[config.mk]
export PLATFORM = asap7
export DESIGN_NAME = chacha_driver_flat
export DESIGN_NICKNAME = d
export VERILOG_FILES = /design/src/rtl/chacha_driver_if.sv /design/src/rtl/chacha_driver.sv /design/src/flat_wrapper.sv
export SDC_FILE = /design/constraint.sdc
export NUM_CORES = 1
export LEC_CHECK = 0
export ABC_CLOCK_PERIOD_IN_PS = 600
export BUFFER_PORTS_ARGS = -buffer_cell BUFx2_ASAP7_75t_R
export CAP_MARGIN = 20
export CORE_MARGIN = 2
export CORE_UTILIZATION = 55
export CORNER = WC
export CTS_CLUSTER_SIZE = 40
export DETAILED_ROUTE_END_ITERATION = 16
export GPL_TIMING_DRIVEN = 0
export MAX_ROUTING_LAYER = M5
export PLACE_DENSITY = 0.81
export SLEW_MARGIN = 20
export SYNTH_ARGS = -nofsm -noshare
export SYNTH_HDL_FRONTEND = slang
export SYNTH_SLANG_ARGS = --single-unit
[constraint.sdc]
# times in ps, capacitances in fF
create_clock -name clk -period 600 [get_ports clk]
set_clock_uncertainty 5 [all_clocks]
set_input_delay 30 -clock clk [delete_from_list [all_inputs] [get_ports clk]]
set_output_delay 30 -clock clk [all_outputs]
set_load 2 [all_outputs]
[src/rtl/chacha_driver_if.sv]
// Handshake and core-facing bus of the ChaCha session driver.
// The master modport is the driver's view; slave is the environment/core view.
interface chacha_driver_if;
  logic       start;
  logic [7:0] num_blocks;
  logic       cfg_valid;
  logic [7:0] cfg_data;
  logic       cfg_ready;
  logic       out_valid;
  logic [7:0] out_data;
  logic       out_last;
  logic       out_ready;
  logic       busy;
  logic       done;
  logic       chacha_wr_key;
  logic       chacha_wr_nnc;
  logic       chacha_wr_ctr;
  logic [7:0] chacha_data_in;
  logic       chacha_blk_ready;
  logic       chacha_rd_blk;
  logic [7:0] chacha_data_out;

  modport master (
    input  start, num_blocks, cfg_valid, cfg_data, out_ready,
           chacha_blk_ready, chacha_data_out,
    output cfg_ready, out_valid, out_data, out_last, busy, done,
           chacha_wr_key, chacha_wr_nnc, chacha_wr_ctr, chacha_data_in,
           chacha_rd_blk
  );

  modport slave (
    output start, num_blocks, cfg_valid, cfg_data, out_ready,
           chacha_blk_ready, chacha_data_out,
    input  cfg_ready, out_valid, out_data, out_last, busy, done,
           chacha_wr_key, chacha_wr_nnc, chacha_wr_ctr, chacha_data_in,
           chacha_rd_blk
  );
endinterface

[src/rtl/chacha_driver.sv]
// Session driver for a byte-serial ChaCha core: loads key/nonce/counter,
// streams keystream blocks with backpressure, and rewrites the counter per block.
module chacha_driver #(
  parameter int KEY_BYTES = 32,
  parameter int NNC_BYTES = 12,
  parameter int CTR_BYTES = 4,
  parameter int BLK_BYTES = 64
) (
  input logic            clk,
  input logic            rst,
  chacha_driver_if.master bus
);
  typedef enum logic [2:0] {
    IDLE, LOAD_KEY, LOAD_NNC, LOAD_CTR, WAIT_BLK, READ, NEXT_CTR, DONE
  } state_t;

  localparam logic [7:0] KEY_LAST = 8'(KEY_BYTES - 1);
  localparam logic [7:0] NNC_LAST = 8'(NNC_BYTES - 1);
  localparam logic [7:0] CTR_LAST = 8'(CTR_BYTES - 1);
  localparam logic [7:0] BLK_LAST = 8'(BLK_BYTES - 1);

  state_t      state_q, state_d;
  logic [7:0]  byte_q, byte_d;
  logic [7:0]  blk_q, blk_d;
  logic [7:0]  nblk_q, nblk_d;
  logic [31:0] ctr_q, ctr_d;
  logic        out_valid_q, out_valid_d;
  logic        out_last_q, out_last_d;
  logic [7:0]  out_data_q, out_data_d;
  logic [4:0]  sh;
  logic [31:0] ctr_shift;
  logic        last_blk;

  always_comb begin
    state_d     = state_q;
    byte_d      = byte_q;
    blk_d       = blk_q;
    nblk_d      = nblk_q;
    ctr_d       = ctr_q;
    out_valid_d = out_valid_q;
    out_last_d  = out_last_q;
    out_data_d  = out_data_q;
    sh          = {byte_q[1:0], 3'b000};
    ctr_shift   = ctr_q >> sh;
    last_blk    = (blk_q + 8'd1) == nblk_q;

    bus.cfg_ready      = 1'b0;
    bus.chacha_wr_key  = 1'b0;
    bus.chacha_wr_nnc  = 1'b0;
    bus.chacha_wr_ctr  = 1'b0;
    bus.chacha_data_in = 8'd0;
    bus.chacha_rd_blk  = 1'b0;
    bus.done           = 1'b0;

    // A held byte leaves the output register once accepted; READ may refill it.
    if (out_valid_q && bus.out_ready) begin
      out_valid_d = 1'b0;
      out_last_d  = 1'b0;
    end

    case (state_q)
      IDLE: begin
        if (bus.start && (bus.num_blocks != 8'd0)) begin
          state_d = LOAD_KEY;
          nblk_d  = bus.num_blocks;
          byte_d  = 8'd0;
          blk_d   = 8'd0;
        end
      end
      LOAD_KEY: begin
        bus.cfg_ready = 1'b1;
        if (bus.cfg_valid) begin
          bus.chacha_wr_key  = 1'b1;
          bus.chacha_data_in = bus.cfg_data;
          byte_d             = byte_q + 8'd1;
          if (byte_q == KEY_LAST) begin
            byte_d  = 8'd0;
            state_d = LOAD_NNC;
          end
        end
      end
      LOAD_NNC: begin
        bus.cfg_ready = 1'b1;
        if (bus.cfg_valid) begin
          bus.chacha_wr_nnc  = 1'b1;
          bus.chacha_data_in = bus.cfg_data;
          byte_d             = byte_q + 8'd1;
          if (byte_q == NNC_LAST) begin
            byte_d  = 8'd0;
            state_d = LOAD_CTR;
          end
        end
      end
      LOAD_CTR: begin
        bus.cfg_ready = 1'b1;
        if (bus.cfg_valid) begin
          bus.chacha_wr_ctr  = 1'b1;
          bus.chacha_data_in = bus.cfg_data;
          ctr_d  = (ctr_q & ~(32'hFF << sh)) | ({24'd0, bus.cfg_data} << sh);
          byte_d = byte_q + 8'd1;
          if (byte_q == CTR_LAST) begin
            byte_d  = 8'd0;
            state_d = WAIT_BLK;
          end
        end
      end
      WAIT_BLK: begin
        if (bus.chacha_blk_ready) state_d = READ;
      end
      READ: begin
        bus.chacha_rd_blk = !out_valid_q || bus.out_ready;
        if (bus.chacha_rd_blk) begin
          out_valid_d = 1'b1;
          out_data_d  = bus.chacha_data_out;
          out_last_d  = (byte_q == BLK_LAST) && last_blk;
          byte_d      = byte_q + 8'd1;
          if (byte_q == BLK_LAST) begin
            byte_d = 8'd0;
            blk_d  = blk_q + 8'd1;
            if (last_blk) begin
              state_d = DONE;
            end else begin
              state_d = NEXT_CTR;
              ctr_d   = ctr_q + 32'd1;
            end
          end
        end
      end
      NEXT_CTR: begin
        bus.chacha_wr_ctr  = 1'b1;
        bus.chacha_data_in = ctr_shift[7:0];
        byte_d             = byte_q + 8'd1;
        if (byte_q == CTR_LAST) begin
          byte_d  = 8'd0;
          state_d = WAIT_BLK;
        end
      end
      DONE: begin
        if (!out_valid_q || bus.out_ready) begin
          bus.done = !rst;
          state_d  = IDLE;
        end
      end
      default: state_d = IDLE;
    endcase
  end

  always_ff @(posedge clk) begin
    if (rst) begin
      state_q     <= IDLE;
      byte_q      <= 8'd0;
      blk_q       <= 8'd0;
      nblk_q      <= 8'd0;
      ctr_q       <= 32'd0;
      out_valid_q <= 1'b0;
      out_last_q  <= 1'b0;
      out_data_q  <= 8'd0;
    end else begin
      state_q     <= state_d;
      byte_q      <= byte_d;
      blk_q       <= blk_d;
      nblk_q      <= nblk_d;
      ctr_q       <= ctr_d;
      out_valid_q <= out_valid_d;
      out_last_q  <= out_last_d;
      out_data_q  <= out_data_d;
    end
  end

  assign bus.out_valid = out_valid_q;
  assign bus.out_data  = out_data_q;
  assign bus.out_last  = out_last_q;
  assign bus.busy      = (state_q != IDLE);
endmodule

[src/flat_wrapper.sv]
// flat-port wrapper written by rule: the top's interface ports become plain ports
module chacha_driver_flat 
#(
  parameter int KEY_BYTES = 32,
  parameter int NNC_BYTES = 12,
  parameter int CTR_BYTES = 4,
  parameter int BLK_BYTES = 64
)
  (clk, rst, bus_start, bus_num_blocks, bus_cfg_valid, bus_cfg_data, bus_out_ready, bus_chacha_blk_ready, bus_chacha_data_out, bus_cfg_ready, bus_out_valid, bus_out_data, bus_out_last, bus_busy, bus_done, bus_chacha_wr_key, bus_chacha_wr_nnc, bus_chacha_wr_ctr, bus_chacha_data_in, bus_chacha_rd_blk);
  chacha_driver_if bus_i ();
  input logic clk;
  input logic rst;
  input wire logic [$bits(bus_i.start)-1:0] bus_start;
  input wire logic [$bits(bus_i.num_blocks)-1:0] bus_num_blocks;
  input wire logic [$bits(bus_i.cfg_valid)-1:0] bus_cfg_valid;
  input wire logic [$bits(bus_i.cfg_data)-1:0] bus_cfg_data;
  input wire logic [$bits(bus_i.out_ready)-1:0] bus_out_ready;
  input wire logic [$bits(bus_i.chacha_blk_ready)-1:0] bus_chacha_blk_ready;
  input wire logic [$bits(bus_i.chacha_data_out)-1:0] bus_chacha_data_out;
  output wire logic [$bits(bus_i.cfg_ready)-1:0] bus_cfg_ready;
  output wire logic [$bits(bus_i.out_valid)-1:0] bus_out_valid;
  output wire logic [$bits(bus_i.out_data)-1:0] bus_out_data;
  output wire logic [$bits(bus_i.out_last)-1:0] bus_out_last;
  output wire logic [$bits(bus_i.busy)-1:0] bus_busy;
  output wire logic [$bits(bus_i.done)-1:0] bus_done;
  output wire logic [$bits(bus_i.chacha_wr_key)-1:0] bus_chacha_wr_key;
  output wire logic [$bits(bus_i.chacha_wr_nnc)-1:0] bus_chacha_wr_nnc;
  output wire logic [$bits(bus_i.chacha_wr_ctr)-1:0] bus_chacha_wr_ctr;
  output wire logic [$bits(bus_i.chacha_data_in)-1:0] bus_chacha_data_in;
  output wire logic [$bits(bus_i.chacha_rd_blk)-1:0] bus_chacha_rd_blk;
  assign bus_i.start = bus_start;
  assign bus_i.num_blocks = bus_num_blocks;
  assign bus_i.cfg_valid = bus_cfg_valid;
  assign bus_i.cfg_data = bus_cfg_data;
  assign bus_i.out_ready = bus_out_ready;
  assign bus_i.chacha_blk_ready = bus_chacha_blk_ready;
  assign bus_i.chacha_data_out = bus_chacha_data_out;
  assign bus_cfg_ready = bus_i.cfg_ready;
  assign bus_out_valid = bus_i.out_valid;
  assign bus_out_data = bus_i.out_data;
  assign bus_out_last = bus_i.out_last;
  assign bus_busy = bus_i.busy;
  assign bus_done = bus_i.done;
  assign bus_chacha_wr_key = bus_i.chacha_wr_key;
  assign bus_chacha_wr_nnc = bus_i.chacha_wr_nnc;
  assign bus_chacha_wr_ctr = bus_i.chacha_wr_ctr;
  assign bus_chacha_data_in = bus_i.chacha_data_in;
  assign bus_chacha_rd_blk = bus_i.chacha_rd_blk;
  chacha_driver #(.KEY_BYTES(KEY_BYTES), .NNC_BYTES(NNC_BYTES), .CTR_BYTES(CTR_BYTES), .BLK_BYTES(BLK_BYTES)) u_core (.clk(clk), .rst(rst), .bus(bus_i));
endmodule
==> results.toml, run 1 <==
[finish]
nNetsFinal = 802
register_area_um2 = 20.1
syn_to_final_growth_pct = 10.8
fin_cells = 865
multi_input_area_um2 = 52.1
nFillCells = 770
design_area_um2 = 90.1
final_common_cell = "BUFx2"
final_cell_mix = "BUFx2 (134), DFFHQNx1 (69), INVx1 (58)"
n_antenna_cell = 0
drive_above_1_share = 0.399

[hold_path]
holdPathEnd = "u_core.nblk_q[0]"
holdCritStartpoint = "bus_num_blocks[0]"
hold_depth = 3
hp-class = "input pin to flip-flop"

[critical_path]
crit_required_ps = 688
r2r_slack_ps = 7
cp.arrival_ps = 681
r2r_cells = 9
critPathMaxFanout = 10
cpMaxStageDelayCell = "DFFHQNx1"
r2r-start = "u_core.blk_q[3]"
critPathMaxStageDelay_ps = 109
crit_family = "simple AND/OR/NAND/NOR gates"
path_cells = "OR5x1, BUFx6f, OAI21x1, AND4x1, AND5x2, BUFx4f, NOR2x2, OA211x2, BUFx2"
path_class = "flip-flop to flip-flop"
critical_path_buf_inv_count = 3
reg2reg_to = "u_core.ctr_q[4]"
cp-start-kind = "flip-flop"
cp-end-kind = "flip-flop"

[outcome]
status = "finished, final reports clean"

[clocking]
clk_pin_slew_worst_paths_ps = 36
clockBufferDepth = 2
cts_buffers = 9
cts_tree = "done"
cts.sinks = 69
cts_max_level = 3
root_buffer = "BUFx4"
clk_latency_ps = 96
cts_resized = 0

[logic_synthesis]
synth.area.top_cells = "DFFHQNx1 (25%), OA211x2 (7.0%), BUFx2 (6.5%)"
synth.top_cell.area_share = 0.247
netlist_instances = 700
synth.avg_cell_area_um2 = 0.116
async_flop_share = 0
synth_seq_area_share = 0.247
syn_area_um2 = 81.3
yosysTopAreaCell = "DFFHQNx1"
synth-main-ff-cell = "DFFHQNx1"
ys_ff_latch = 69
synth_nets = 730
synth.distinct_cells = 40
ys_warn_count = 1

[global_route]
grt_max_degree = 12
grt_pass1_vias = 6311
grt_usage = 0.126
grt_pass1_wl_mm = 3.30
overflow = 0

[floorplan]
core-area_um2 = 144
initial_core_util = 0.566
ioPinCount = 55
die_w_um = 16.2
die_height_um = 16.2
rows = 44
dieArea_um2 = 261

[sta]
final_max_slew_viol_count = 0
setup_violations = 0
tightest_slew_ps = 139
finalSetupTns_ps = 0
period_share = 0.989
rsz0062_at_grt = "no"
fmax_mhz = 1690
slew-limit-headroom = 0.567
fin_crit_ps = 593
finalHoldViolCount = 0

[placed_design]
port_buffers = 54
place_area_um2 = 87.8
gp_congestion = 0.735
placed_cells = 842
dpl.hpwl_mm = 1.62

[power]
peakVddDrop_uv = 1240
p_seq_frac = 0.335
intPower_uw = 241
p_leak_nw = 1250
switching_power_uw = 142
pwr_density_cell_mw_per_mm2 = 4260
power_frac_clock = 0.204
comb_power_share = 0.461
p_sw_frac = 0.370

[route]
routed_via_density = 8.25
num_vias = 7136
wl_mm = 2.14
wl_per_cell_um = 2.48
ant_nets = 0
drtIter0Drc = 212
m2_length_um = 699
wl_m3_mm = 1.02
firstDrtPassIters = 4
wl_m4_um = 334
drc = 0

[job]
drv_cap = 0
==> through the flow <==
step | util | hold WS (ps) | setup slack (ps) | power, mW
after floorplan | - | 44.1 | 57.0 | 0.277
after global placement | 0.611 | 93.9 | 18.2 | 0.303
after detailed placement | 0.611 | 93.1 | 14.6 | 0.306
after CTS | 0.626 | 4.72 | 9.40 | 0.381
after global routing | 0.627 | 0.184 | 2.19 | 0.395
final | 0.627 | 4.94 | 6.69 | 0.384
==> cells by family after synthesis <==
group / Yosys count / share of synthesized area
DFF: 69 / 0.247
and+or+nand+nor: 256 / 0.298
buffers and inverters: 142 / 0.113
AOI/OAI and AO/OA: 218 / 0.312
xor gates and xnor gates: 15 / 0.0296
==> metal layers <==
| layer | track usage | share of wire |
|---|---|---|
| M2 | 0.211 | 0.33 |
| M3 | 0.197 | 0.48 |
| M4 | 0.0343 | 0.16 |
| M5 | 0.0278 | 0.039 |
| M6 | - | 0 |
| M7 | - | 0 |
==> synth_stat cells (4+ instances only) <==
cell and n:
OR4x1 22, BUFx3 5, OR2x2 24, AND4x1 14
OA21x2 29, AO32x1 12, XNOR2x2 9, NAND2x1 48
NOR2x1 31, OR3x1 48, AOI22x1 5, INVx1 58
XOR2x2 6, BUFx2 72, AND3x1 23, AO22x1 5
OA211x2 49, BUFx6f 4, OAI21x1 17, AOI211x1 4
AO21x1 55, NOR3x1 8, DFFHQNx1 69, OR5x1 10
AOI221x1 9, AOI21x1 21, AND2x2 20
==> registers in the layout, indices dropped and copies added, names as in the netlist <==
register              count
u_core.ctr_q             32
u_core.bus.out_data       8
u_core.blk_q              8
u_core.nblk_q             8
u_core.bus.out_last       1
u_core.state_q            3
u_core.bus.out_valid      1
u_core.byte_q             8
==> tightest hold or removal path, delay by kind of cell <==
kind	cells	cell delay, ps
buffers and inverters	2	54
AO/OA/AOI/OAI	1	47
==> power groups by stage <==
stage	Clock (mW)	Sequential, mW	Combinational, mW
global route	0.0821	0.129	0.183
global placement	0	0.133	0.171
detailed placement	0	0.133	0.173
finish	0.0784	0.129	0.177
floorplan	0	0.132	0.145
CTS	0.0785	0.129	0.174
==> what timing repair did <==
action / in CTS / in global routing
setup buffers: 0 / 2
endpoints found under the hold margin: 5 / 0
hold buffers: 5 / 0
endpoints found under the setup margin: 0 / 10
==> worst max path at each step <==
stage | from | endpoint | slack (ps) | cells past startpoint
2_1_floorplan | u_core.blk_q[2] | u_core.ctr_q[10] | 57 | 9
3_3_place_gp | u_core.blk_q[2] | u_core.ctr_q[5] | 18 | 8
3_5_place_dp | u_core.blk_q[2] | u_core.ctr_q[22] | 15 | 9
4_1_cts | u_core.blk_q[2] | u_core.ctr_q[4] | 9 | 9
5_1_grt | u_core.blk_q[3] | u_core.ctr_q[5] | 2 | 8
6_report | u_core.blk_q[3] | u_core.ctr_q[4] | 7 | 9
==> final cells by class <==
class | count | share of cell area
Multi-Input combinational cell | 489 | 0.578
Sequential cell | 69 | 0.223
Buffer | 84 | 0.0735
Timing Repair Buffer | 61 | 0.0493
Tap cell | 88 | 0.0285
Inverter | 58 | 0.0282
Clock buffer | 14 | 0.0181
Clock inverter | 2 | 0.00162
Power figures use the tool's default switching activity.
==> run 2, diff against run 1 <==
- REMOVE_ABC_BUFFERS: default -> 1
==> results.toml, run 2 (synthesis results as in run 1) <==
[power]
peakVddDrop_uv = 2100
p_seq_frac = 0.326
comb_power_share = 0.427
p_sw_frac = 0.363
switching_power_uw = 148
intPower_uw = 259
pwr_density_cell_mw_per_mm2 = 4530
power_frac_clock = 0.247
p_leak_nw = 1240
fin_total_pwr_uw = 408

[global_route]
overflow = 0
grt_usage = 0.117
grt_pass1_vias = 6196
grt_pass1_wl_mm = 3.09
grt_max_degree = 25

[clocking]
cts.sinks = 69
cts_max_level = 3
clockBufferDepth = 2
root_buffer = "BUFx4"
clk_pin_slew_worst_paths_ps = 38
clk_latency_ps = 97
cts_buffers = 9
cts_tree = "done"

[finish]
regMostFlops = "u_core.ctr_q"
fin_cells = 838
drive_above_1_share = 0.401
nNetsFinal = 775
final_cell_mix = "BUFx2 (98), DFFHQNx1 (64), INVx1 (53), AO21x1 (53), OA211x2 (49)"
n_antenna_cell = 0
final_common_cell = "BUFx2"
largest_reg_flops = 32
utilization = 0.627
syn_to_final_growth_pct = 10.7
nFillCells = 663

[sta]
rsz0062_at_grt = "no"
tightest_slew_ps = 225
fin_crit_ps = 592
setup_violations = 0
period_share = 0.986
slew-limit-headroom = 0.296
fmax_mhz = 1690
finalHoldViolCount = 0
final_max_slew_viol_count = 0

[critical_path]
critPathMaxFanout = 11
critPathMaxStageDelay_ps = 123
crit_required_ps = 688
cpMaxStageDelayCell = "OR5x2"
cp.arrival_ps = 680
reg2reg_to = "u_core.ctr_q[22]"
path_class = "flip-flop to flip-flop"
r2r_slack_ps = 8
r2r_cells = 6
r2r-start = "u_core.ctr_q[0]"
cp-end-kind = "flip-flop"
path_cells = "OR5x2, OR4x2, OR4x1, AO32x1, OR3x1, OA211x2"
cp-start-kind = "flip-flop"

[hold_path]
hold_depth = 3
hp-class = "input pin to flip-flop"
holdCritStartpoint = "rst"
holdPathEnd = "u_core.ctr_q[30]"

[route]
wl_mm = 2.02
ant_nets = 0
drc = 0
wl_m3_um = 968
wl_m4_um = 329
firstDrtPassIters = 4
drtIter0Drc = 213
routed_via_density = 8.09
m2_length_um = 680
num_vias = 6777
wl_per_cell_um = 2.41

[floorplan]
die_w_um = 16.2
dieArea_um2 = 261
rows = 44
die_height_um = 16.2
initial_core_util = 0.566
ioPinCount = 55
core-area_um2 = 144

[placed_design]
gp_congestion = 0.614
dpl.hpwl_mm = 1.42
port_buffers = 54
placed_cells = 774

[outcome]
status = "finished, final reports clean"

[job]
drv_cap = 0
## run 2: what timing repair did
item,in CTS,in global routing
setup buffers,4,19
resized for setup,14,3
cloned,1,0
hold buffers,21,3
endpoints found under the setup margin,42,23
hold endpoints to repair,17,3
pin swaps,0,3
## run 2: worst max-delay path by stage
stage	slack, ps	cells after the start	start	to
floorplan	-154	5	u_core.state_q[2]	u_core.ctr_q[5]
global placement	-289	5	u_core.state_q[2]	u_core.ctr_q[22]
detailed placement	-129	7	u_core.state_q[2]	u_core.ctr_q[16]
CTS	-4	6	u_core.blk_q[1]	u_core.ctr_q[12]
global route	3	8	u_core.byte_q[0]	u_core.ctr_q[4]
finish	8	6	u_core.ctr_q[0]	u_core.ctr_q[22]
## run 2: cell type report
cell class	instances	area (µm²)	area share
flip-flops and latches	69	20.2	0.224
well taps	88	2.57	0.0285
clock inverters	4	0.379	0.00421
multi-input cells	490	52.5	0.583
inverters	58	2.61	0.0290
clock buffers	12	2.00	0.0222
repair buffers	117	9.83	0.109
## run 2: critical path, delay by kind of cell (launching register included)
family          cells  cell delay, ps
simple gates        4             360
flops               1             113
compound gates      2             107
## run 2: per-stage QoR
stage	setup WS (ps)	setup TNS, ps	hold WS (ps)	area [µm²]
floorplan	-154	-4522	16.3	74.7
global placement	-289	-10647	82.4	81.2
detailed placement	-129	-3343	83.0	83.6
global route	2.76	0	0.378	90.0
finish	8.11	0	2.84	90.0
CTS	-4.39	-4.39	0.152	88.3
## run 2: power by group through the flow
| stage | Sequential, mW | Combinational [mW] | Clock (mW) |
|---|---|---|---|
| detailed placement | 0.140 | 0.160 | 0 |
| global placement | 0.146 | 0.146 | 0 |
| floorplan | 0.143 | 0.122 | 0 |
| CTS | 0.135 | 0.165 | 0.100 |
| finish | 0.133 | 0.174 | 0.101 |
| global route | 0.134 | 0.181 | 0.104 |
## run 2: layer usage
metal,GRT usage,vias to the layer above,share of wire
M4,0.0484,58,0.16
M7,-,-,0
M6,-,0,0
M1,-,2594,-
M2,0.190,3582,0.34
M5,0.0174,0,0.021
M3,0.181,543,0.48
==> run 3, diff against run 2 <==
- ABC_AREA: default -> 1
- RECOVER_POWER: default -> 25
- SLEW_MARGIN: 20 -> default
==> results.toml, run 3 <==
[outcome]
status = "finished, final reports clean"

[sta]
tightest_slew_ps = 230
final_max_slew_viol_count = 0
slew-limit-headroom = 0.281
finalHoldViolCount = 0
period_share = 0.975
fmax_mhz = 1710
fin_crit_ps = 585
worst_hold_slack_ps = 4.60
fin_ws_ps = 15.0
rsz0062_at_grt = "no"
setup_violations = 0

[critical_path]
cp.arrival_ps = 667
crit_required_ps = 682
cpMaxStageDelayCell = "DFFHQNx2"
r2r_slack_ps = 15
cp-end-kind = "flip-flop"
cpMostUsedCell = "BUFx6f"
setup.worst_path.end = "u_core.ctr_q[15]"
reg2reg_to = "u_core.ctr_q[15]"
path_class = "flip-flop to flip-flop"
critPathMaxFanout = 27
cp-start-kind = "flip-flop"
path_cells = "INVx4, AND3x4, BUFx6f, BUFx6f, CKINVDCx10, AO21x2, NAND2x2, NOR2x2, INVx2, AOI21x1, BUFx3, BUFx6f, BUFx6f, NAND3x1, AOI21x1"
r2r_cells = 15
r2r-start = "u_core.state_q[2]"
crit_start = "u_core.state_q[2]"
critPathMaxStageDelay_ps = 110

[logic_synthesis]
yosysMostFrequentCell = "INVx1"
synth.area.top_cells = "DFFHQNx1 (25%), OAI21x1 (8.3%), AOI21x1 (7.3%)"
synth_commonest_cells = "INVx1 (106), DFFHQNx1 (69), NOR2x1 (60), OAI21x1 (58), AOI21x1 (51)"
netlist_instances = 700
ys_ff_latch = 69
async_flop_share = 0
synth.avg_cell_area_um2 = 0.116
synth.top_cell.area_share = 0.248
ys_warn_count = 1
synth.distinct_cells = 37
yosysTopAreaCell = "DFFHQNx1"
synth_seq_area_share = 0.248
synth-main-ff-cell = "DFFHQNx1"
syn_area_um2 = 81.2

[route]
drc = 0
drtIter0Drc = 147
wl_mm = 1.86
firstDrtPassIters = 4
wl_per_cell_um = 2.11
num_vias = 6621
routed_via_density = 7.52
ant_nets = 0

[placed_design]
dpl.hpwl_mm = 1.38
post-place-ws_ps = -137
port_buffers = 54
place_area_um2 = 86.1
gp_congestion = 0.680
placed_cells = 814

[finish]
n_antenna_cell = 0
drive_above_1_share = 0.314
fin_cells = 880
final_common_cell = "INVx1"
final_cell_mix = "INVx1 (103), BUFx2 (101), DFFHQNx1 (68)"
largest_reg_flops = 32
syn_to_final_growth_pct = 13.6
design_area_um2 = 92.2
nNetsFinal = 817
regMostFlops = "u_core.ctr_q"

[floorplan]
ioPinCount = 55
initial_core_util = 0.565
core-area_um2 = 144
dieArea_um2 = 261
die_w_um = 16.1
die_height_um = 16.1
rows = 44

[job]
drv_cap = 0

[global_route]
grt_pass1_wl_mm = 2.94
grt_usage = 0.111
grt_max_degree = 28
overflow = 0
grt_pass1_vias = 6153

[clocking]
cts_tree = "done"
cts_max_level = 3
cts.sinks = 69
root_buffer = "BUFx4"
clk_pin_slew_worst_paths_ps = 40
cts_buffers = 9
clockBufferDepth = 2
clk_latency_ps = 97

[power]
pwr_density_cell_mw_per_mm2 = 5630
peakVddDrop_uv = 1760
fin_total_pwr_uw = 519
p_leak_nw = 1190

[hold_path]
hp-class = "input pin to flip-flop"
-- run 3: repair_timing --
item | in CTS | in global routing
setup buffers | 11 | 6
endpoints found under the setup margin | 37 | 25
endpoints found under the hold margin | 17 | 0
pin swaps | 1 | 0
gates cloned | 0 | 0
hold buffers | 33 | 0
gates resized for setup | 7 | 5
-- run 3: per-layer routing --
layer / global-route usage / vias to the layer above / wire (µm)
M5: 0.0369 / 0 / 97
M6: - / 0 / 0
M1: - / 2538 / -
M3: 0.186 / 469 / 970
M7: - / - / 0
M4: 0.0108 / 78 / 165
M2: 0.177 / 3536 / 620
-- run 3: where the power goes --
group | internal [mW] | switching, mW
clock network | 0.0362 | 0.0440
registers | 0.136 | 0.0159
logic | 0.116 | 0.170
-- run 3: critical path: cells and delay by family, from the launching register on --
family                 cells  cell delay, ps
buffers and inverters      8             241
flip-flops                 1             110
AND/OR/NAND/NOR            4             122
AO/OA/AOI/OAI              3              88
-- run 3: cells by family (layout without fill, tap and decap cells) --
logic type | count (synthesis) | count (layout) | share of synthesized area
buffers and inverters | 156 | 248 | 0.113
AND/OR/NAND/NOR | 211 | 211 | 0.265
XOR/XNOR | 16 | 16 | 0.0316
AO/OA/AOI/OAI | 248 | 248 | 0.342
flip-flops | 69 | 69 | 0.248
-- run 3: metrics by stage --
step	TNS, ps	utilization
2_1_floorplan	-13372	-
3_3_place_gp	-21473	0.581
3_5_place_dp	-2848	0.599
4_1_cts	0	0.637
5_1_grt	0	0.642
6_report	0	0.642
-- run 3: final cells by class --
cell class	instances	area [µm²]
Multi-Input combinational cell	475	52.1
Fill cell	696	51.5
Sequential cell	69	20.1
Timing Repair Buffer	120	10.2
Inverter	112	5.35
Tap cell	88	2.57
Clock buffer	11	1.33
Clock inverter	5	0.496
-- run 3: worst min-delay path by stage --
stage	slack [ps]	cells after the start	startpoint	endpoint
after detailed placement	68	2	bus_chacha_data_out[3]	u_core.bus.out_data[3]
after floorplan	16	1	rst	u_core.byte_q[3]
after global placement	68	2	bus_chacha_data_out[7]	u_core.bus.out_data[7]
after CTS	2	4	bus_out_ready	u_core.bus.out_valid
after global routing	0.6	4	bus_out_ready	u_core.bus.out_valid
final	5	4	bus_out_ready	u_core.bus.out_valid
